--- config.mk ---
export PLATFORM = asap7
export DESIGN_NAME = xlr8_xf_gen
export DESIGN_NICKNAME = d
export VERILOG_FILES = /design/src/rtl/xlr8_xf_pkg.sv /design/src/rtl/xlr8_xf_latcnt.sv /design/src/rtl/xlr8_xf_gen.sv
export SDC_FILE = /design/constraint.sdc
export NUM_CORES = 1
export LEC_CHECK = 0
export ABC_AREA = 0
export BUFFER_PORTS_ARGS = -buffer_cell BUFx2_ASAP7_75t_R
export CAP_MARGIN = 20
export CORE_MARGIN = 1
export CORE_UTILIZATION = 30
export CORNER = TC
export CTS_CLUSTER_SIZE = 24
export DETAILED_ROUTE_END_ITERATION = 8
export PLACE_DENSITY = 0.67
export SYNTH_ARGS = -nofsm -noshare
export SYNTH_HDL_FRONTEND = slang
export SYNTH_SLANG_ARGS = --single-unit
--- constraint.sdc ---
# times in ps, capacitances in fF
create_clock -name cp2 -period 400 [get_ports cp2]
set_input_delay 80 -clock cp2 [delete_from_list [all_inputs] [get_ports cp2]]
set_output_delay 80 -clock cp2 [all_outputs]
set_load 1 [all_outputs]
--- src/rtl/xlr8_xf_pkg.sv ---
// Shared types, bit positions and address-decode helper for the xlr8_xf_gen
// function-unit dispatcher.
package xlr8_xf_pkg;

  typedef enum logic {
    ST_IDLE,
    ST_RUN
  } xf_state_e;

  localparam int XF_MAX_UNITS = 16;

  localparam int CTRL_START_BIT = 6;
  localparam int CTRL_IRQ_BIT   = 5;

  localparam int STAT_DONE_BIT   = 7;
  localparam int STAT_UNSUP_BIT  = 6;
  localparam int STAT_REJECT_BIT = 5;
  localparam int STAT_BUSY_BIT   = 4;

  localparam logic [7:0] DM_BASE = 8'h60;

  // Registers at or above DM_BASE live in data-memory space, the rest in I/O space.
  function automatic logic reg_access(input logic [7:0] reg_adr,
                                      input logic [5:0] io_adr,
                                      input logic       io_stb,
                                      input logic       dm_sel,
                                      input logic [7:0] dm_adr,
                                      input logic       dm_stb);
    if (reg_adr >= DM_BASE) return dm_sel && dm_stb && (dm_adr == reg_adr);
    return io_stb && (io_adr == reg_adr[5:0]);
  endfunction

endpackage

--- src/rtl/xlr8_xf_latcnt.sv ---
// 8-bit latency counter: loads a unit's latency, decrements towards zero and
// flags when the count has run out.
module xlr8_xf_latcnt
  import xlr8_xf_pkg::*;
(
  input  logic       cp2,
  input  logic       ireset,
  input  logic       load,
  input  logic [7:0] load_val,
  input  logic       dec,
  output logic       zero
);

  logic [7:0] count;

  // NOTE: sequential state uses non-blocking assignments and a synchronous
  // reset, so every register updates from the same pre-edge values.
  always_ff @(posedge cp2) begin
    if (!ireset)                    count <= '0;
    else if (load)                  count <= load_val;
    else if (dec && count != 8'd0)  count <= count - 8'd1;
  end

  assign zero = (count == 8'd0);

endmodule

--- src/rtl/xlr8_xf_gen.sv ---
// Function-unit dispatcher: snapshots GPR operands, pulses a unit enable, waits
// its latency and captures the result. Optional interrupt: XLR8_XF_IRQ_EN.
module xlr8_xf_gen
  import xlr8_xf_pkg::*;
#(
  parameter int                     NUM_UNITS  = 8,
  parameter int                     DATA_W     = 32,
  parameter logic [NUM_UNITS*8-1:0] LATENCY    = {NUM_UNITS{8'd1}},
  parameter logic [7:0]             CTRL_ADR   = 8'h10,
  parameter logic [7:0]             STATUS_ADR = 8'h11,
  parameter logic [7:0]             R0_ADR     = 8'h0C,
  parameter int                     OPA_REG    = 22,
  parameter int                     OPB_REG    = 18
) (
  input  logic                        cp2,
  input  logic                        ireset,
  input  logic [5:0]                  adr,
  input  logic [7:0]                  dbus_in,
  output logic [7:0]                  dbus_out,
  input  logic                        iore,
  input  logic                        iowe,
  output logic                        out_en,
  input  logic [7:0]                  core_ramadr,
  input  logic                        core_ramre,
  input  logic                        core_ramwe,
  input  logic                        core_dm_sel,
  input  logic [255:0]                gprf,
  output logic [DATA_W-1:0]           xf_dataa,
  output logic [DATA_W-1:0]           xf_datab,
  output logic [NUM_UNITS-1:0]        xf_en,
  input  logic [NUM_UNITS*DATA_W-1:0] xf_result
`ifdef XLR8_XF_IRQ_EN
  ,
  output logic                        xf_irq
`endif
);

  localparam int NBYTES = DATA_W / 8;

  xf_state_e             state;
  logic [3:0]            unit_reg;
  logic                  st_done, st_unsup, st_reject, unsup_pend;
  logic [DATA_W-1:0]     result;
  logic                  cnt_zero;
  logic                  ctrl_we, ctrl_re, status_re;
  logic                  start_req, start_ok;
  logic [7:0]            wr_lat;
  logic [NUM_UNITS-1:0]  wr_en_vec;
  logic [DATA_W-1:0]     sel_result;
  logic [7:0]            ctrl_rd, status_rd;
  logic                  unused_bits;
`ifdef XLR8_XF_IRQ_EN
  logic                  irq_en;
`endif

  assign ctrl_we   = reg_access(CTRL_ADR, adr, iowe, core_dm_sel, core_ramadr, core_ramwe);
  assign ctrl_re   = reg_access(CTRL_ADR, adr, iore, core_dm_sel, core_ramadr, core_ramre);
  assign status_re = reg_access(STATUS_ADR, adr, iore, core_dm_sel, core_ramadr, core_ramre);

  assign start_req = ctrl_we && dbus_in[CTRL_START_BIT];
  // Out-of-range units never match below, so they look like latency 0 (unsupported).
  assign start_ok  = start_req && (state == ST_IDLE) && (wr_lat != 8'd0);

  // NOTE: every always_comb output gets a default first so no latch is inferred.
  always_comb begin
    wr_lat     = '0;
    wr_en_vec  = '0;
    sel_result = '0;
    for (int i = 0; i < NUM_UNITS; i++) begin
      if (dbus_in[3:0] == i[3:0]) begin
        wr_lat       = LATENCY[8*i +: 8];
        wr_en_vec[i] = 1'b1;
      end
      if (unit_reg == i[3:0]) sel_result = xf_result[DATA_W*i +: DATA_W];
    end
  end

  xlr8_xf_latcnt u_latcnt (
    .cp2      (cp2),
    .ireset   (ireset),
    .load     (start_ok),
    .load_val (wr_lat),
    .dec      (state == ST_RUN),
    .zero     (cnt_zero)
  );

  always_ff @(posedge cp2) begin
    if (!ireset) begin
      state      <= ST_IDLE;
      unit_reg   <= '0;
      xf_en      <= '0;
      xf_dataa   <= '0;
      xf_datab   <= '0;
      result     <= '0;
      st_done    <= 1'b0;
      st_unsup   <= 1'b0;
      st_reject  <= 1'b0;
      unsup_pend <= 1'b0;
`ifdef XLR8_XF_IRQ_EN
      irq_en     <= 1'b0;
`endif
    end else begin
      xf_en <= '0;
      // Read-to-clear comes first so a same-cycle completion overrides it.
      if (status_re && st_done) st_done <= 1'b0;
      case (state)
        ST_IDLE: begin
          if (unsup_pend) begin
            st_done    <= 1'b1;
            st_unsup   <= 1'b1;
            unsup_pend <= 1'b0;
          end
          if (ctrl_we) begin
            unit_reg <= dbus_in[3:0];
`ifdef XLR8_XF_IRQ_EN
            irq_en   <= dbus_in[CTRL_IRQ_BIT];
`endif
            if (start_req) begin
              xf_dataa  <= gprf[8*OPA_REG +: DATA_W];
              xf_datab  <= gprf[8*OPB_REG +: DATA_W];
              st_done   <= 1'b0;
              st_unsup  <= 1'b0;
              st_reject <= 1'b0;
              if (start_ok) begin
                xf_en      <= wr_en_vec;
                unsup_pend <= 1'b0;
                state      <= ST_RUN;
              end else begin
                unsup_pend <= 1'b1;
              end
            end
          end
        end
        ST_RUN: begin
          if (start_req) st_reject <= 1'b1;
          if (cnt_zero) begin
            result   <= sel_result;
            st_done  <= 1'b1;
            st_unsup <= 1'b0;
            state    <= ST_IDLE;
          end
        end
      endcase
    end
  end

  always_comb begin
    ctrl_rd              = '0;
    ctrl_rd[3:0]         = unit_reg;
`ifdef XLR8_XF_IRQ_EN
    ctrl_rd[CTRL_IRQ_BIT] = irq_en;
`endif
    status_rd                  = '0;
    status_rd[STAT_DONE_BIT]   = st_done;
    status_rd[STAT_UNSUP_BIT]  = st_unsup;
    status_rd[STAT_REJECT_BIT] = st_reject;
    status_rd[STAT_BUSY_BIT]   = (state == ST_RUN);

    dbus_out = '0;
    out_en   = 1'b0;
    if (ctrl_re) begin
      dbus_out = ctrl_rd;
      out_en   = 1'b1;
    end
    if (status_re) begin
      dbus_out = status_rd;
      out_en   = 1'b1;
    end
    for (int i = 0; i < NBYTES; i++) begin
      if (reg_access(R0_ADR + 8'(i), adr, iore, core_dm_sel, core_ramadr, core_ramre)) begin
        dbus_out = result[8*i +: 8];
        out_en   = 1'b1;
      end
    end
  end

`ifdef XLR8_XF_IRQ_EN
  assign xf_irq = irq_en & st_done;
`endif

  // Only the operand windows of the register file and some ctrl bits are used.
  assign unused_bits = ^{gprf, dbus_in};

endmodule

--- asap7_excerpts/config.mk ---
# Some lines of asap7/config.mk
# The design's config.mk overrides what is set with ?=.
export DONT_USE_CELLS          = *x1p*_ASAP7* *xp*_ASAP7*
export DONT_USE_CELLS          += SDF* ICG*
export IO_PLACER_H             ?= M4
export IO_PLACER_V             ?= M5
export MIN_ROUTING_LAYER       ?= M2
export MIN_CLK_ROUTING_LAYER   ?= M4
export MAX_ROUTING_LAYER       ?= M7
--- asap7_excerpts/tech.lef ---
# Some lines of asap7/lef/asap7_tech_1x_201209.lef
LAYER M1
  TYPE ROUTING ;
  DIRECTION VERTICAL ;
  PITCH 0.036 ;
  WIDTH 0.018 ;
END M1
LAYER M2
  TYPE ROUTING ;
  DIRECTION HORIZONTAL ;
  WIDTH 0.018 ;
  PITCH 0.045 0.036 ;
END M2
LAYER M3
  TYPE ROUTING ;
  DIRECTION VERTICAL ;
  PITCH 0.036 ;
  WIDTH 0.018 ;
END M3
LAYER M4
  TYPE ROUTING ;
  DIRECTION HORIZONTAL ;
  PITCH 0.048 ;
  WIDTH 0.024 ;
END M4
LAYER M5
  TYPE ROUTING ;
  DIRECTION VERTICAL ;
  PITCH 0.048 ;
  WIDTH 0.024 ;
END M5
LAYER M6
  TYPE ROUTING ;
  DIRECTION HORIZONTAL ;
  PITCH 0.064 ;
  WIDTH 0.032 ;
END M6
LAYER M7
  TYPE ROUTING ;
  DIRECTION VERTICAL ;
  PITCH 0.064 ;
  WIDTH 0.032 ;
  TYPE ROUTING ;
  DIRECTION VERTICAL ;
END M7
# Some lines of asap7/lef/asap7sc7p5t_28_R_1x_220121a.lef
SITE asap7sc7p5t
  CLASS CORE ;
  SIZE 0.054 BY 0.270 ;
END asap7sc7p5t
--- asap7_excerpts/setRC.tcl ---
# Some lines of asap7/setRC.tcl
# kohm/um and fF/um, for estimates until the routed wires are extracted.
set_layer_rc -layer M2 -resistance 4.62311E-02 -capacitance 1.84542E-01
set_layer_rc -layer M3 -resistance 3.63251E-02 -capacitance 1.53955E-01
set_layer_rc -layer M4 -resistance 2.03083E-02 -capacitance 1.89434E-01
set_layer_rc -layer M5 -resistance 1.93005E-02 -capacitance 1.71593E-01
set_layer_rc -layer M6 -resistance 1.18619E-02 -capacitance 1.76146E-01
set_layer_rc -layer M7 -resistance 1.25311E-02 -capacitance 1.47030E-01
set_wire_rc -signal -resistance 3.23151E-02 -capacitance 1.73323E-01
set_wire_rc -clock -resistance 5.13971E-02 -capacitance 1.44549E-01
--- asap7_excerpts/cells.lib ---
/* An excerpt, not the whole library; the values are those that the flow read. It holds, for a
   selection of cell families, the type with the most instances after synthesis of the first run.
   Some cells of the worst setup path after synthesis of the first run are included. Some of that
   path's arcs have their delay table, with only the index points near the path's slews and loads.
   Further tables are examples, with their first few index points only. Units and nominal
   conditions, the same in each file, are given once. Other cells, attributes and tables are
   omitted. */
/* asap7/lib/NLDM/asap7sc7p5t_AO_RVT_TT_nldm_211120.lib.gz */
library (asap7sc7p5t_AO_RVT_TT_nldm_211120) {
  delay_model : table_lookup;
  capacitive_load_unit (1,ff);
  leakage_power_unit : "1pW";
  time_unit : "1ps";
  voltage_unit : "1V";
  nom_temperature : 25;
  nom_voltage : 0.7;
  operating_conditions (PVT_0P7V_25C) {
    process : 1;
    temperature : 25;
    voltage : 0.7;
  }
  cell (AO21x1_ASAP7_75t_R) {
    area : 0.08748;
    leakage_power () {
      value : 121.333;
    }
    pin (Y) {
      direction : output;
      function : "(A1 * A2) + (B)";
      max_capacitance : 46.08;
    }
    pin (A1) {
      direction : input;
      capacitance : 0.556025;
    }
    pin (A2) {
      direction : input;
      capacitance : 0.57002;
    }
    pin (B) {
      direction : input;
      capacitance : 0.570737;
    }
  }
}
/* asap7/lib/NLDM/asap7sc7p5t_INVBUF_RVT_TT_nldm_220122.lib.gz */
library (asap7sc7p5t_INVBUF_RVT_TT_nldm_211120) {
  lu_table_template (delay_template_7x7_x1) {
    variable_1 : input_net_transition;
    variable_2 : total_output_net_capacitance;
  }
  cell (BUFx2_ASAP7_75t_R) {
    area : 0.0729;
    pin (Y) {
      direction : output;
      function : "A";
      max_capacitance : 92.16;
      timing () {
        related_pin : "A";
        timing_sense : positive_unate;
        timing_type : combinational;
        cell_rise (delay_template_7x7_x1) {
          index_1 ("10, 20");
          index_2 ("2.88, 5.76, 11.52, 23.04");
          values ( \
            "22.2233, 28.3809, 39.8884, 62.7182", \
            "25.515, 31.5351, 43.0399, 65.9169" \
          );
        }
        cell_fall (delay_template_7x7_x1) {
          index_1 ("5, 10");
          index_2 ("5.76, 11.52");
          values ( \
            "26.7805, 36.4587", \
            "28.4881, 38.1668" \
          );
        }
      }
    }
    pin (A) {
      direction : input;
      capacitance : 0.534279;
    }
  }
  cell (BUFx3_ASAP7_75t_R) {
    area : 0.08748;
    pin (Y) {
      direction : output;
      function : "A";
      max_capacitance : 92.16;
      timing () {
        related_pin : "A";
        timing_sense : positive_unate;
        timing_type : combinational;
        cell_rise (delay_template_7x7_x1) {
          index_1 ("10, 20");
          index_2 ("2.88, 5.76");
          values ( \
            "19.5031, 23.7218", \
            "22.7706, 26.961" \
          );
        }
      }
    }
    pin (A) {
      direction : input;
      capacitance : 0.62959;
    }
  }
  cell (INVx1_ASAP7_75t_R) {
    area : 0.04374;
    leakage_power () {
      value : 51.1588;
    }
    pin (Y) {
      direction : output;
      function : "!A";
      max_capacitance : 46.08;
    }
    pin (A) {
      direction : input;
      capacitance : 0.619928;
    }
  }
}
/* asap7/lib/NLDM/asap7sc7p5t_OA_RVT_TT_nldm_211120.lib.gz */
library (asap7sc7p5t_OA_RVT_TT_nldm_211120) {
  lu_table_template (delay_template_7x7_x1) {
    variable_1 : input_net_transition;
    variable_2 : total_output_net_capacitance;
  }
  cell (OA211x2_ASAP7_75t_R) {
    area : 0.11664;
    leakage_power () {
      value : 158.446;
    }
    pin (Y) {
      direction : output;
      function : "(A1 * B * C) + (A2 * B * C)";
      max_capacitance : 92.16;
      timing () {
        related_pin : "A2";
        timing_sense : positive_unate;
        timing_type : combinational;
        cell_rise (delay_template_7x7_x1) {
          index_1 ("20, 40, 80");
          index_2 ("1.44, 2.88");
          values ( \
            "29.9906, 34.1595", \
            "35.6082, 39.7212", \
            "43.3734, 47.622" \
          );
        }
      }
    }
    pin (A1) {
      direction : input;
      capacitance : 0.488092;
    }
    pin (A2) {
      direction : input;
      capacitance : 0.516908;
    }
    pin (B) {
      direction : input;
      capacitance : 0.393812;
    }
    pin (C) {
      direction : input;
      capacitance : 0.404454;
    }
  }
}
/* asap7/lib/NLDM/asap7sc7p5t_SEQ_RVT_TT_nldm_220123.lib */
library (asap7sc7p5t_SEQ_RVT_TT_nldm_220123) {
  power_lut_template (passive_power_template_7x1) {
    variable_1 : input_transition_time;
  }
  cell (DFFHQNx1_ASAP7_75t_R) {
    area : 0.2916;
    leakage_power () {
      value : 229.737;
    }
    pin (QN) {
      direction : output;
      function : "IQN";
      max_capacitance : 46.08;
    }
    pin (CLK) {
      direction : input;
      capacitance : 0.474736;
      internal_power () {
        when : "(!D * !QN)";
        fall_power (passive_power_template_7x1) {
          index_1 ("5, 10");
          values ( \
            "0.573837, 0.570405" \
          );
        }
      }
    }
    pin (D) {
      direction : input;
      capacitance : 0.558822;
    }
    ff (IQN,IQNN) {
      clocked_on : "CLK";
      next_state : "!D";
    }
  }
}
/* asap7/lib/NLDM/asap7sc7p5t_SIMPLE_RVT_TT_nldm_211120.lib.gz */
library (asap7sc7p5t_SIMPLE_RVT_TT_nldm_211120) {
  lu_table_template (delay_template_7x7_x1) {
    variable_1 : input_net_transition;
    variable_2 : total_output_net_capacitance;
  }
  cell (AND2x2_ASAP7_75t_R) {
    area : 0.08748;
    leakage_power () {
      value : 149.786;
    }
    pin (Y) {
      direction : output;
      function : "(A * B)";
      max_capacitance : 92.16;
    }
    pin (A) {
      direction : input;
      capacitance : 0.483326;
    }
    pin (B) {
      direction : input;
      capacitance : 0.526322;
    }
  }
  cell (AND5x1_ASAP7_75t_R) {
    area : 0.11664;
    pin (Y) {
      direction : output;
      function : "(A * B * C * D * E)";
      max_capacitance : 368.64;
      timing () {
        related_pin : "E";
        timing_sense : positive_unate;
        timing_type : combinational;
        cell_rise (delay_template_7x7_x1) {
          index_1 ("10, 20, 40");
          index_2 ("5.76, 11.52");
          values ( \
            "61.6169, 85.1596", \
            "63.2084, 86.7433", \
            "65.7611, 89.3145" \
          );
        }
      }
    }
    pin (A) {
      direction : input;
      capacitance : 0.515454;
    }
    pin (B) {
      direction : input;
      capacitance : 0.467662;
    }
    pin (C) {
      direction : input;
      capacitance : 0.466734;
    }
    pin (D) {
      direction : input;
      capacitance : 0.468173;
    }
    pin (E) {
      direction : input;
      capacitance : 0.505024;
    }
  }
  cell (NOR2x1_ASAP7_75t_R) {
    area : 0.08748;
    pin (Y) {
      direction : output;
      function : "(!A * !B)";
      max_capacitance : 46.08;
      timing () {
        related_pin : "A";
        timing_sense : negative_unate;
        timing_type : combinational;
        cell_rise (delay_template_7x7_x1) {
          index_1 ("20, 40");
          index_2 ("1.44, 2.88");
          values ( \
            "16.6966, 22.4117", \
            "20.6124, 27.3509" \
          );
        }
      }
    }
    pin (A) {
      direction : input;
      capacitance : 1.00136;
    }
    pin (B) {
      direction : input;
      capacitance : 1.01718;
    }
  }
}
[Word-level counts from Yosys, hierarchy flattened]
Index checks and enable logic that the tools add are counted.
Storage, ports and cells
  flip-flop bits (word level): 121
  input bits: 541
  logic and storage cells: 125
Cells by class
  add/subtract/negate cells: 1
  equal/unequal tests: 24
  mux-type cells: 61
  bitwise gates (word level): 5
  reduce and logical (&&, ||, !) cells: 23
Operators by type and width (count)
  2-to-1 mux 32 bit: 8
  2-to-1 mux 8 bit: 13
  2-to-1 mux 1 bit: 35
  == test 4 x 3 -> 1 bit, second input constant: 8
  == test 6 x 4 -> 1 bit, second input constant: 4
  == test 4 x 2 -> 1 bit, second input constant: 4
  nonzero test 8 bit: 2
  == test 6 x 5 -> 1 bit, second input constant: 2
  logical AND 1 bit: 12
  == test 4 x 1 -> 1 bit, second input constant: 2
  logical NOT 4 bit: 2
  logical NOT 8 bit: 1
  one-hot mux 1 bit (2 select lines): 4
  subtractor 8 x 1 -> 8 bit, second input constant: 1
  AND reduction 3 bit: 2
  inverter 1 bit: 5
  OR reduction 5 bit: 1
  2-to-1 mux 4 bit: 1
  != test 2 x 1 -> 1 bit, second input constant: 2
  != test 2 bit, second input constant: 2
  AND reduction 2 bit: 2
  nonzero test 2 bit: 1

[Longest topological paths before layout]
Gate-level depths: netlist of the first run.
  word-level depth: 15
  mapped depth: 7

[Modules after synthesis]
A second synthesis of the first run with hierarchy kept.
Unflattened totals
  cells, all modules: 801
  area total of the unflattened synthesis: 101.127 um^2
By module, submodules not included
  xlr8_xf_gen: instances 1, cells an instance 734, area each 92.452 um^2, sequential area each 32.951 um^2
  xlr8_xf_latcnt: instances 1, cells an instance 67, area each 8.675 um^2, sequential area each 2.333 um^2

[Worst setup path before layout of the first run]
No wires, ideal clock.
  path kind: input port to flip-flop
  start point: input port adr[1]
  end point: register xf_dataa[23]
  setup time: 20.1 ps
  data arrival time: 297.9 ps
  data required time: 379.9 ps
  setup slack: 82.0 ps
  stages on the path: 7
  buffers on the path: 3
  path through: BUFx2 -> NOR2x1 -> AND5x1 -> AND3x1 -> BUFx3 -> BUFx2 -> OA211x2
Between the ends
  longest elaborated chain between the ends: 4
Ends and longest elaborated chain
  start: declaration: RTL line xlr8_xf_gen.sv:17  | input logic [5:0] adr,
  == test 6 x 5 -> 1 bit (*): RTL line xlr8_xf_pkg.sv:30  | return io_stb && (io_adr == reg_adr[5:0]);
  logical AND 1 bit (*): RTL line xlr8_xf_pkg.sv:30
  logical AND 1 bit: RTL line xlr8_xf_gen.sv:60  | assign start_req = ctrl_we && dbus_in[CTRL_START_BIT];
  AND reduction 3 bit (no line) (*)
  end signal: assignment: RTL line xlr8_xf_gen.sv:119  | xf_dataa <= gprf[8*OPA_REG +: DATA_W];
  end: declaration: RTL line xlr8_xf_gen.sv:28  | output logic [DATA_W-1:0] xf_dataa,
Every way passes the cells marked *; elsewhere a longest branch is shown, timed or not.
A chain may end at the register's enable or synchronous reset.

[Worst setup path in the final report of the first run]
  start point: register unit_reg[1]
  end point: output port dbus_out[1]
Between the ends
  longest elaborated chain between the ends: 6
Ends and longest elaborated chain
  start: declaration: RTL line xlr8_xf_gen.sv:41  | logic [3:0] unit_reg;
  start signal: assignment: RTL line xlr8_xf_gen.sv:114  | unit_reg <= dbus_in[3:0];
  2-to-1 mux 4 bit: RTL line xlr8_xf_gen.sv:161  | if (ctrl_re) begin
  2-to-1 mux 8 bit: RTL line xlr8_xf_gen.sv:165  | if (status_re) begin
  2-to-1 mux 8 bit (4 in a row): RTL line xlr8_xf_gen.sv:170  | if (reg_access(R0_ADR + 8'(i), adr, iore, core_dm_sel, core_ramadr, core_ramre)) begin
  end: declaration: RTL line xlr8_xf_gen.sv:19  | output logic [7:0] dbus_out,
No other way between the ends.

[Cells and area after synthesis of the first run, for the excerpt's cell types]
Instances and area
  DFFHQNx1: count 121, area of all instances 35.284 um^2
  OA211x2: count 115, area of all instances 13.414 um^2
  INVx1: count 107, area of all instances 4.680 um^2
  AO21x1: count 85, area of all instances 7.436 um^2
  AND2x2: count 83, area of all instances 7.261 um^2
  BUFx2: count 70, area of all instances 5.103 um^2
  NOR2x1: count 16, area of all instances 1.400 um^2
  AND5x1: count 3, area of all instances 0.350 um^2
  BUFx3: count 1, area of all instances 0.087 um^2
  types not in the excerpt (22): count 324, area of all instances 35.079 um^2
  total: count 925, area of all instances 110.094 um^2

[Slew, load and delay along the worst setup path after synthesis of the first run]
No wires, ideal clock.
Start of the path
  path kind: input port to flip-flop
  input arrival: 80.0 ps
Arc by arc
  BUFx2: pins A to Y, transitions fall to fall, input transition 0.0 ps, load 6.37 fF, arc delay 26.1 ps
  NOR2x1: pins A to Y, transitions fall to rise, input transition 25.6 ps, load 2.34 fF, arc delay 21.6 ps
  AND5x1: pins E to Y, transitions rise to rise, input transition 26.3 ps, load 3.82 fF, arc delay 56.1 ps
  AND3x1: pins C to Y, transitions rise to rise, input transition 42.8 ps, load 0.63 fF, arc delay 28.8 ps
  BUFx3: pins A to Y, transitions rise to rise, input transition 12.6 ps, load 5.30 fF, arc delay 23.9 ps
  BUFx2: pins A to Y, transitions rise to rise, input transition 19.7 ps, load 5.77 fF, arc delay 31.5 ps
  OA211x2: pins A2 to Y, transitions rise to rise, input transition 29.0 ps, load 0.56 fF, arc delay 30.0 ps
At the end point
  data arrival time: 297.9 ps
  data required time: 379.9 ps
  setup slack: 82.0 ps

==> Flow_metrics.wiki, run 1 <==
{| class="wikitable"
! Metric !! Value
|-
| Detail-routed via count per cell || ~7.5
|-
| Maximum number of pins on one net before global-route repair || 72
|-
| Worst endpoint required time || 320 ps
|-
| Worst hold-check slack || between 20 and 25 ps
|-
| Synth Register Bits || 121
|-
| Total half-perimeter wirelength after legalization and detailed placement || roughly 3700 um
|-
| Critical register-to-register path startpoint || unit_reg[1]
|-
| Antenna cells || 0
|-
| Mapped Area || about 110 sq um
|-
| Final hold vios || 0
|-
| Switching power total || between 0.0002 and 0.00025 W
|-
| Post-CTS setup buffer count || 0
|-
| Number of hold buffers added after CTS || 0
|-
| Number of unique standard cell types used by synthesis || 31
|-
| Net count of the mapped netlist || approximately 1.5k
|-
| Total setup violations reported at the end of the flow || 0
|-
| Internal power summed over all cells || around 0.00069 W
|-
| CP Max Fanout || 42
|-
| Post-DP Area || about 140 sq um
|-
| Hold Crit Start || dbus_in[0]
|-
| H-Tree Depth || 4
|-
| Launch point of the worst path || unit_reg[1]
|-
| Number of detailed-routing iterations run before antenna repair || 4
|-
| Input/output buffers || 415
|-
| Gp weighted congestion || approximately 0.7
|-
| Power density normalized to cell area || ~6100 mW/mm^2
|-
| Final antenna-violating net count || 0
|-
| Power share of the combinational group || between 10% and 20%
|-
| Top delay family on crit path || buffers and inverters
|-
| Peak clock frequency supported by timing || approximately 2700 MHz
|-
| Registers with the most flip-flops || result x32, xf_dataa x32, xf_datab x32
|-
| Fraction of registers with async set/reset || 0%
|-
| Cell with the largest stage delay on the worst path || BUFx3_ASAP7_75t_R
|-
| Max-Cap Viols || 0
|-
| Fraction of final layout cells with drive strength greater than 1 || approximately three fifths
|-
| # IOs || ~620
|-
| Most used flip-flop cell after synthesis || DFFHQNx1_ASAP7_75t_R
|-
| Post-Layout Inst Area || roughly 150 sq um
|-
| Relative contribution of sequential cells to total power || roughly 40%
|-
| Shortest period the worst path allows || 371 ps
|-
| Post-Route WL || ~4400 um
|-
| Clock tree sinks || between 100 and 150
|-
| DRC || 0
|-
| Root Buffer Master || BUFx4_ASAP7_75t_R
|-
| Clock tree from TritonCTS || built
|-
| Crit end category || output port
|-
| Clock buffer count from CTS || 17
|-
| Max clock buf depth || 2
|-
| Number of global-route vias before repair || roughly 9.8k
|-
| Classification of the worst setup path || flip-flop to output port
|-
| Leakage power total || 147 nW
|-
| Clock insertion delay at the later pin of the skew report || 85 ps
|-
| Sum of negative setup slack || 0 ps
|-
| Tightest Pin Transition || between 100 and 150 ps
|-
| Area growth, synth to finish || 33.3%
|-
| Number of vias after detailed routing || about 11k
|-
| Switching power share of the total || 23.6%
|-
| Crit path cell chain || BUFx3 -> NOR2x1 -> OR3x1 -> BUFx2
|-
| Routed wire per std cell || between 3 and 4 um
|-
| Worst setup SP type || flip-flop
|-
| Setup repair after global routing missed its margin || no
|-
| Clock Skew || 7.25 ps
|-
| Core region area || 361 sq um
|-
| Gr usage total || between 10% and 20%
|-
| Fin nets || between 1.5k and 2k
|-
| Share of power burned in the clock network || between 40 and 50%
|-
| Crit path arrival time || 291 ps
|-
| Area of the die || 448 sq um
|-
| VDD IR max || about 3.2 mV
|-
| Row Count || 70
|-
| Portion of the post-synthesis area used by sequential elements || 32.0%
|-
| Hold crit path type || primary input to flip-flop
|-
| Starting utilization of the core area || between 30% and 40%
|-
| Delay of the slowest critical-path stage || around 55 ps
|-
| Outcome || complete, no violations
|-
| Die Y-Extent || approximately 21 um
|-
| Syn_area_per_cell || 0.119 sq um
|-
| First-pass GRT wire length || a little over 6000 um
|-
| Max-slew headroom at the worst pin || a little under three fifths
|-
| Gate count after technology mapping || just over 900
|-
| Gates resized, CTS repair || 0
|-
| Number of fill cells in the layout || between 1.5k and 2k
|-
| Number of warning messages in the yosys log || 1
|-
| Number of DRC markers after the initial detailed-route iteration || approximately 320
|-
| Final-report max-slew violation count || 0
|-
| Die width || ~21 um
|-
| Aggregate global routing overflow || 0
|-
| CTS clk-pin slew, worst paths || 16 ps
|-
| Final clock period utilization by the worst path || 92.7%
|-
| Buf/Inv on CP || 2
|}
logic make-up (layout without fill, tap and decap cells):
kind of cell	count (synthesis)	after routing	share of synthesized area, %
flip-flops	121	121	32.0
AO/OA/AOI/OAI	352	352	36.6
buffers and inverters	181	573	9.36
AND/OR/NAND/NOR	270	270	21.9
XOR/XNOR	1	1	0.146
synth_stat cells (all sizes together) (8+ instances only):
master	count	area [sq um]
DFFHQN	121	35.3
OA211	115	13.4
INV	107	4.68
AO21	85	7.44
AND2	83	7.26
BUF	74	5.63
OR2	73	6.39
NAND2	47	4.11
AO32	38	4.43
OA21	33	3.37
AO22	31	4.07
AND3	24	2.10
NOR2	16	1.40
AO221	15	2.19
AO222	12	2.10
OR3	12	1.05
OAI22	8	1.17
cell type report:
class | count | area (sq um) | area share [%]
well taps | 140 | 4.08 | 2.78
multi-input cells | 623 | 64.5 | 43.9
clock buffers | 23 | 4.67 | 3.18
clock inverters | 9 | 1.30 | 0.884
repair buffers | 434 | 32.3 | 22.0
flip-flops and latches | 121 | 35.3 | 24.0
inverters | 107 | 4.68 | 3.19
stage by stage:
step           worst slack, ps  util [%]  power, W  std cells
6_report                  29.1      40.6  0.000902       1457
5_1_grt                   12.9      40.6  0.000922       1457
4_1_cts                   25.1      40.6  0.000906       1457
3_5_place_dp              38.0      39.0  0.000492       1425
3_3_place_gp              42.1      39.0  0.000492       1425
2_1_floorplan             82.0         -  0.000426        925
power groups by stage:
| stage | logic (W) | registers [W] | clock network (W) |
|---|---|---|---|
| global placement | 0.000119 | 0.000373 | 0 |
| CTS | 0.000120 | 0.000362 | 0.000424 |
| global route | 0.000125 | 0.000361 | 0.000437 |
| finish | 0.000120 | 0.000362 | 0.000421 |
| detailed placement | 0.000119 | 0.000373 | 0 |
| floorplan | 0.0000526 | 0.000373 | 0 |
final timing paths:
check	end	depth (start not counted)	slack (ps)
setup reg to reg	result[5]	6	30
setup / recovery	dbus_out[1]	4	29
hold reg to reg	st_reject	1	60
hold / removal	xf_en[5]	2	22
layer usage:
layer | global-route usage [%] | vias to the layer above | wire length [um]
M7 | 0.299 | - | 13
M6 | 0 | 2 | 0
M4 | 10.5 | 187 | 921
M3 | 18.8 | 1062 | 1710
M2 | 24.1 | 5537 | 1550
M5 | 4.00 | 4 | 233
M1 | - | 4084 | -
cells in the final DEF, fill, tap and decap left out, drive strengths merged, types with 2 or more instances in the layout:
cell	synthesis	routed
NOR3	2	2
AND3	24	24
AO221	15	15
CKINVDC	0	2
AO32	38	38
OR3	12	12
OA211	115	115
OA22	3	3
OAI21	3	3
NOR2	16	16
AND2	83	83
OAI22	8	8
AOI21	6	6
OA31	2	2
AO222	12	12
AO22	31	31
BUF	74	457
OR4	5	5
AND5	3	3
AO21	85	85
INV	107	114
OA21	33	33
NAND2	47	47
AND4	3	3
DFFHQN	121	121
OR2	73	73
No activity file was read; power rests on OpenSTA's default activity.
==> run 2: changes to the inputs <==
==> constraint.sdc (replaced) <==
# times in ps, capacitances in fF
create_clock -name cp2 -period 390 [get_ports cp2]
set_input_delay 39 -clock cp2 [delete_from_list [all_inputs] [get_ports cp2]]
set_output_delay 39 -clock cp2 [all_outputs]
set_load 1 [all_outputs]
==> Flow_metrics.wiki, run 2 (synthesized netlist as in run 1, its figures left out) <==
{| class="wikitable"
! Metric !! Value
|-
| Tightest Pin Transition || between 100 and 150 ps
|-
| First-pass GRT wire length || about 6300 um
|-
| Crit end category || flip-flop
|-
| Routed M4 length || roughly 860 um
|-
| Aggregate global routing overflow || 0
|-
| Terminating pin of the worst hold path || st_reject
|-
| Registers with the most flip-flops || result x32, xf_dataa x32, xf_datab x32
|-
| Leakage power total || approximately 150 nW
|-
| Starting utilization of the core area || between 30 and 40%
|-
| VDD IR max || roughly 3.6 mV
|-
| CP Max Fanout || 45
|-
| Number of DRC markers after the initial detailed-route iteration || 319
|-
| Hold crit path type || primary input to flip-flop
|-
| Number of vias after detailed routing || approximately 11k
|-
| Final Util || between 40 and 50%
|-
| Clock Skew || between 8 and 9 ps
|-
| Commonest non-fill, non-tap cell in the layout || BUFx2_ASAP7_75t_R
|-
| Antenna cells || 0
|-
| Worst endpoint required time || about 460 ps
|-
| Classification of the worst setup path || flip-flop to flip-flop
|-
| Switching power total || 0.000217 W
|-
| Highest-count cells in the layout ignoring fill and taps || BUFx2_ASAP7_75t_R, DFFHQNx1_ASAP7_75t_R, OA211x2_ASAP7_75t_R
|-
| Final antenna-violating net count || 0
|-
| Number of stages on the worst hold path || 3
|-
| Die width || between 20 and 25 um
|-
| Post-Route WL || 4430 um
|-
| Number of global-route vias before repair || a little under 10k
|-
| Critical register-to-register path startpoint || unit_reg[0]
|-
| Input/output buffers || a little over 400
|-
| Crit path arrival time || about 410 ps
|-
| CTS clk-pin slew, worst paths || 15 ps
|-
| Maximum number of pins on one net before global-route repair || about 100
|-
| Relative contribution of sequential cells to total power || 40.3%
|-
| Number of detailed-routing iterations run before antenna repair || 4
|-
| Row Count || 70
|-
| Setup repair after global routing missed its margin || no
|-
| Shortest period the worst path allows || about 330 ps
|-
| Post-CTS setup buffer count || 0
|-
| Crit path cell chain || BUFx6f -> NOR2x1 -> AND2x2 -> AO32x1 -> AO221x1 -> OA211x2
|-
| Switching power share of the total || a little under a quarter
|-
| Depth of the worst register-to-register path || 6
|-
| Number of fill cells in the layout || 1812
|-
| Fraction of final layout cells with drive strength greater than 1 || roughly three fifths
|-
| Clock tree from TritonCTS || built
|-
| Endpoint of the lowest-slack register-to-register path || result[5]
|-
| Final clock period utilization by the worst path || 85.1%
|-
| DRC || 0
|-
| Fin nets || roughly 1.9k
|-
| Final-report max-slew violation count || 0
|-
| Total setup violations reported at the end of the flow || 0
|-
| Number of hold buffers added after CTS || 9
|-
| Sum of negative setup slack || 0 ps
|-
| Final hold vios || 0
|-
| Share of power burned in the clock network || between 40% and 50%
|-
| Delay of the slowest critical-path stage || 60 ps
|-
| Post-DP Area || between 100 and 150 sq um
|-
| Total half-perimeter wirelength after legalization and detailed placement || between 3000 and 4000 um
|-
| R2R setup slack || between 50 and 60 ps
|-
| Worst setup SP type || flip-flop
|-
| Root Buffer Master || BUFx4_ASAP7_75t_R
|-
| Power share of the combinational group || 13.5%
|-
| Gates resized, CTS repair || 0
|-
| Max-Cap Viols || 0
|-
| Gr usage total || between 10% and 20%
|-
| Post-Layout Inst Area || ~150 sq um
|-
| Outcome || complete, no violations
|-
| Routed length on M3 || 1660 um
|-
| Internal power summed over all cells || a little over 0.0007 W
|-
| Cell with the largest stage delay on the worst path || NOR2x1_ASAP7_75t_R
|-
| Peak clock frequency supported by timing || between 3000 and 4000 MHz
|-
| Routed wire per std cell || ~3.0 um
|-
| # IOs || slightly above 600
|-
| DRT M2 WL || 1630 um
|-
| Area of the die || between 400 and 500 sq um
|-
| Clock insertion delay at the later pin of the skew report || about 85 ps
|-
| Core region area || 361 sq um
|-
| Area growth, synth to finish || 34.2%
|-
| Clock buffer count from CTS || 17
|-
| Detail-routed via count per cell || around 7.4
|-
| Hold Crit Start || ireset
|-
| H-Tree Depth || 4
|-
| Power density normalized to cell area || ~6200 mW/mm^2
|-
| Max clock buf depth || 2
|-
| Highest Signal Layer || M7
|-
| Die Y-Extent || 21.2 um
|-
| Clock tree sinks || 121
|-
| Max-slew headroom at the worst pin || between 50% and 60%
|-
| Gp weighted congestion || around 0.68
|-
| Power, Total || 0.000921 W
|}
==> run 2: changes by cell type in the layout (fill, tap and decap cells not counted) <==
cell                before  now
BUFx6f_ASAP7_75t_R       6    8
BUFx24_ASAP7_75t_R       2    1
INVx6_ASAP7_75t_R        2    3
INVx3_ASAP7_75t_R        3    1
BUFx10_ASAP7_75t_R      16   18
BUFx2_ASAP7_75t_R      416  425
BUFx3_ASAP7_75t_R       13   14
==> run 2: critical path, delay by kind of cell, from the launching register on <==
| kind | cells | cell delay, ps |
|---|---|---|
| AO/OA/AOI/OAI | 3 | 104 |
| buffers and inverters | 1 | 32 |
| flip-flops | 1 | 57 |
| AND/OR/NAND/NOR | 2 | 109 |
==> run 2: layout make-up <==
class / count / area (sq um) / area share [%]
multi-input combinational: 623 / 64.5 / 43.7
clock buffer: 24 / 4.64 / 3.14
timing repair buffer: 446 / 33.3 / 22.5
inverter: 107 / 4.68 / 3.17
clock inverter: 8 / 1.27 / 0.858
sequential: 121 / 35.3 / 23.9
tap: 140 / 4.08 / 2.76
==> run 2: layer usage <==
metal  global-route usage, %  vias up
M5                      4.67        4
M7                     0.249        -
M3                      18.3     1045
M6                    0.0139        2
M4                      9.56      193
M2                      25.2     5492
M1                         -     4108
==> run 2: worst max-delay path by stage <==
stage	cells past startpoint	slack (ps)	startpoint	endpoint
3_5_place_dp	7	58	adr[0]	u_latcnt.count[0]
4_1_cts	4	62	unit_reg[3]	dbus_out[3]
6_report	6	58	unit_reg[0]	result[5]
5_1_grt	6	51	unit_reg[0]	result[5]
2_1_floorplan	7	102	u_latcnt.count[0]	result[0]
3_3_place_gp	7	60	adr[0]	state
==> run 2: metrics by stage <==
step	instances	hold slack, ps	setup WS [ps]
3_3_place_gp	1428	59.2	60.3
6_report	1469	4.79	58.3
4_1_cts	1469	1.02	62.3
5_1_grt	1469	3.11	50.6
3_5_place_dp	1428	59.8	57.8
2_1_floorplan	925	40.9	102
==> run 2: power by group through the flow <==
stage / logic, W / clock network [W] / registers, W
after detailed placement: 0.000122 / 0 / 0.000383
after CTS: 0.000124 / 0.000430 / 0.000371
final: 0.000124 / 0.000426 / 0.000371
after global routing: 0.000129 / 0.000443 / 0.000370
after floorplan: 0.0000539 / 0 / 0.000383
after global placement: 0.000121 / 0 / 0.000383
==> run 3: changes to the inputs <==
- BUFFER_PORTS_ARGS: -buffer_cell BUFx2_ASAP7_75t_R -> unset
- DONT_BUFFER_PORTS: unset -> 1
- PLACE_DENSITY: 0.67 -> 0.51
==> Flow_metrics.wiki, run 3 (synthesized netlist as in run 1, its figures left out) <==
{| class="wikitable"
! Metric !! Value
|-
| Power density normalized to cell area || 7630 mW/mm^2
|-
| Peak clock frequency supported by timing || 3070 MHz
|-
| Routed wire per std cell || between 3 and 4 um
|-
| Row Count || 70
|-
| Die width || roughly 21 um
|-
| Worst setup SP type || flip-flop
|-
| Number of placed instances with taps included || roughly 1.0k
|-
| Classification of the worst setup path || flip-flop to flip-flop
|-
| Worst endpoint required time || approximately 470 ps
|-
| Gp weighted congestion || 0.682
|-
| Clock buffer count from CTS || 17
|-
| Setup repair after global routing missed its margin || no
|-
| Number of vias after detailed routing || between 9k and 10k
|-
| Crit end category || flip-flop
|-
| Clock Skew || roughly 6 ps
|-
| Crit path arrival time || approximately 400 ps
|-
| Multi-input gate area in the final layout || about 65 sq um
|-
| Number of global-route vias before repair || between 8k and 9k
|-
| Critical register-to-register path startpoint || unit_reg[1]
|-
| Input/output buffers || 0
|-
| Finished Layout Cells || about 1.1k
|-
| Clock tree sinks || approximately 120
|-
| Registers with the most flip-flops || result x32, xf_dataa x32, xf_datab x32
|-
| Shortest period the worst path allows || approximately 330 ps
|-
| First-pass GRT wire length || ~6000 um
|-
| Post-CTS setup buffer count || 0
|-
| Starting utilization of the core area || between 30% and 40%
|-
| Clock insertion delay at the later pin of the skew report || 85 ps
|-
| Max clock buf depth || 2
|-
| Final Util || 34.2%
|-
| Number of fill cells in the layout || around 1.7k
|-
| Die Y-Extent || roughly 21 um
|-
| Highest-count cells in the layout ignoring fill and taps || DFFHQNx1_ASAP7_75t_R, OA211x2_ASAP7_75t_R, INVx1_ASAP7_75t_R
|-
| Post-Route WL || 4420 um
|-
| R2R setup slack || between 60 and 70 ps
|-
| Final hold vios || 0
|-
| Outcome || complete, no violations
|-
| Total setup violations reported at the end of the flow || 0
|-
| Final-report max-slew violation count || 0
|-
| Max-slew headroom at the worst pin || about three fifths
|-
| Gr usage total || 11.5%
|-
| Sum of negative setup slack || 0 ps
|-
| Leakage power total || between 100 and 150 nW
|-
| Fin nets || 1519
|-
| Area growth, synth to finish || 12.4%
|-
| Terminating pin of the worst hold path || st_done
|-
| Final clock period utilization by the worst path || a little over four fifths
|-
| Hold Crit Start || adr[1]
|-
| Fraction of final layout cells with drive strength greater than 1 || between 40% and 50%
|-
| Post-DP Area || between 100 and 150 sq um
|-
| Commonest non-fill, non-tap cell in the layout || DFFHQNx1_ASAP7_75t_R
|-
| Final antenna-violating net count || 0
|-
| CTS clk-pin slew, worst paths || 15 ps
|-
| Number of stages on the worst hold path || 2
|-
| Clock tree from TritonCTS || built
|-
| CP Max Fanout || between 40 and 50
|-
| DRC || 0
|-
| Max-Cap Viols || 0
|-
| Reg area || between 30 and 40 sq um
|-
| Tightest Pin Transition || roughly 120 ps
|-
| Number of DRC markers after the initial detailed-route iteration || approximately 280
|-
| # IOs || a little over 600
|-
| H-Tree Depth || 4
|-
| Antenna cells || 0
|-
| Aggregate global routing overflow || 0
|-
| Core region area || 361 sq um
|-
| Number of detailed-routing iterations run before antenna repair || 4
|-
| Depth of the worst register-to-register path || 6
|-
| Detail-routed via count per cell || roughly 8.4
|-
| Total half-perimeter wirelength after legalization and detailed placement || ~3500 um
|-
| Root Buffer Master || BUFx4_ASAP7_75t_R
|-
| Post-Layout Inst Area || 124 sq um
|-
| Endpoint of the lowest-slack register-to-register path || result[5]
|-
| VDD IR max || 2.21 mV
|-
| Hold crit path type || primary input to flip-flop
|-
| Maximum number of pins on one net before global-route repair || 110
|-
| Area of the die || roughly 450 sq um
|}
-- run 3: repair_timing --
action | in CTS | in global routing
setup endpoints to repair | 0 | 0
endpoints found under the hold margin | 121 | 3
hold buffers | 91 | 4
-- run 3: stage by stage --
stage / hold WS, ps / total power [W] / setup WS [ps]
2_1_floorplan: 40.9 / 0.000437 / 102
3_3_place_gp: 42.8 / 0.000438 / 78.8
3_5_place_dp: 42.5 / 0.000438 / 79.9
4_1_cts: 0.277 / 0.000948 / 73.2
5_1_grt: 0.0738 / 0.000963 / 61.4
6_report: 4.14 / 0.000944 / 64.7
-- run 3: worst max-delay path, cell delays in order (launching register included) --
cell	delay [ps]
DFFHQNx1_ASAP7_75t_R	58
BUFx6f_ASAP7_75t_R	37
NOR2x1_ASAP7_75t_R	55
AND2x2_ASAP7_75t_R	48
AO32x1_ASAP7_75t_R	37
AO221x1_ASAP7_75t_R	35
OA211x2_ASAP7_75t_R	33
-- run 3: cell type report --
class | count | share of cell area [%]
Timing Repair Buffer | 108 | 7.02
Clock inverter | 4 | 0.283
Clock buffer | 27 | 4.95
Sequential cell | 121 | 28.5
Multi-Input combinational cell | 623 | 52.1
Tap cell | 140 | 3.30
Inverter | 107 | 3.78
-- run 3: worst max path at each step --
stage	startpoint	end	slack, ps	cells past startpoint
5_1_grt	unit_reg[1]	result[5]	61	6
4_1_cts	unit_reg[1]	result[5]	73	6
3_3_place_gp	state	xf_datab[2]	79	4
3_5_place_dp	state	xf_datab[5]	80	4
2_1_floorplan	u_latcnt.count[0]	result[0]	102	7
6_report	unit_reg[1]	result[5]	65	6
-- run 3: per-layer routing --
layer | global-route usage (%) | wire length, um | up-vias
M1 | - | - | 3431
M2 | 24.7 | 1600 | 4881
M3 | 19.0 | 1720 | 986
M4 | 9.58 | 848 | 199
M5 | 3.90 | 244 | 0
M6 | 0 | 0 | 0
M7 | 0 | 0 | -
-- run 3: report_power, final --
group	switching, W	internal (W)	total, W	leakage (nW)
sequential	0.000000522	0.000371	0.000371	26.5
clock	0.000160	0.000336	0.000496	9.74
combinational	0.0000329	0.0000441	0.0000771	86.3
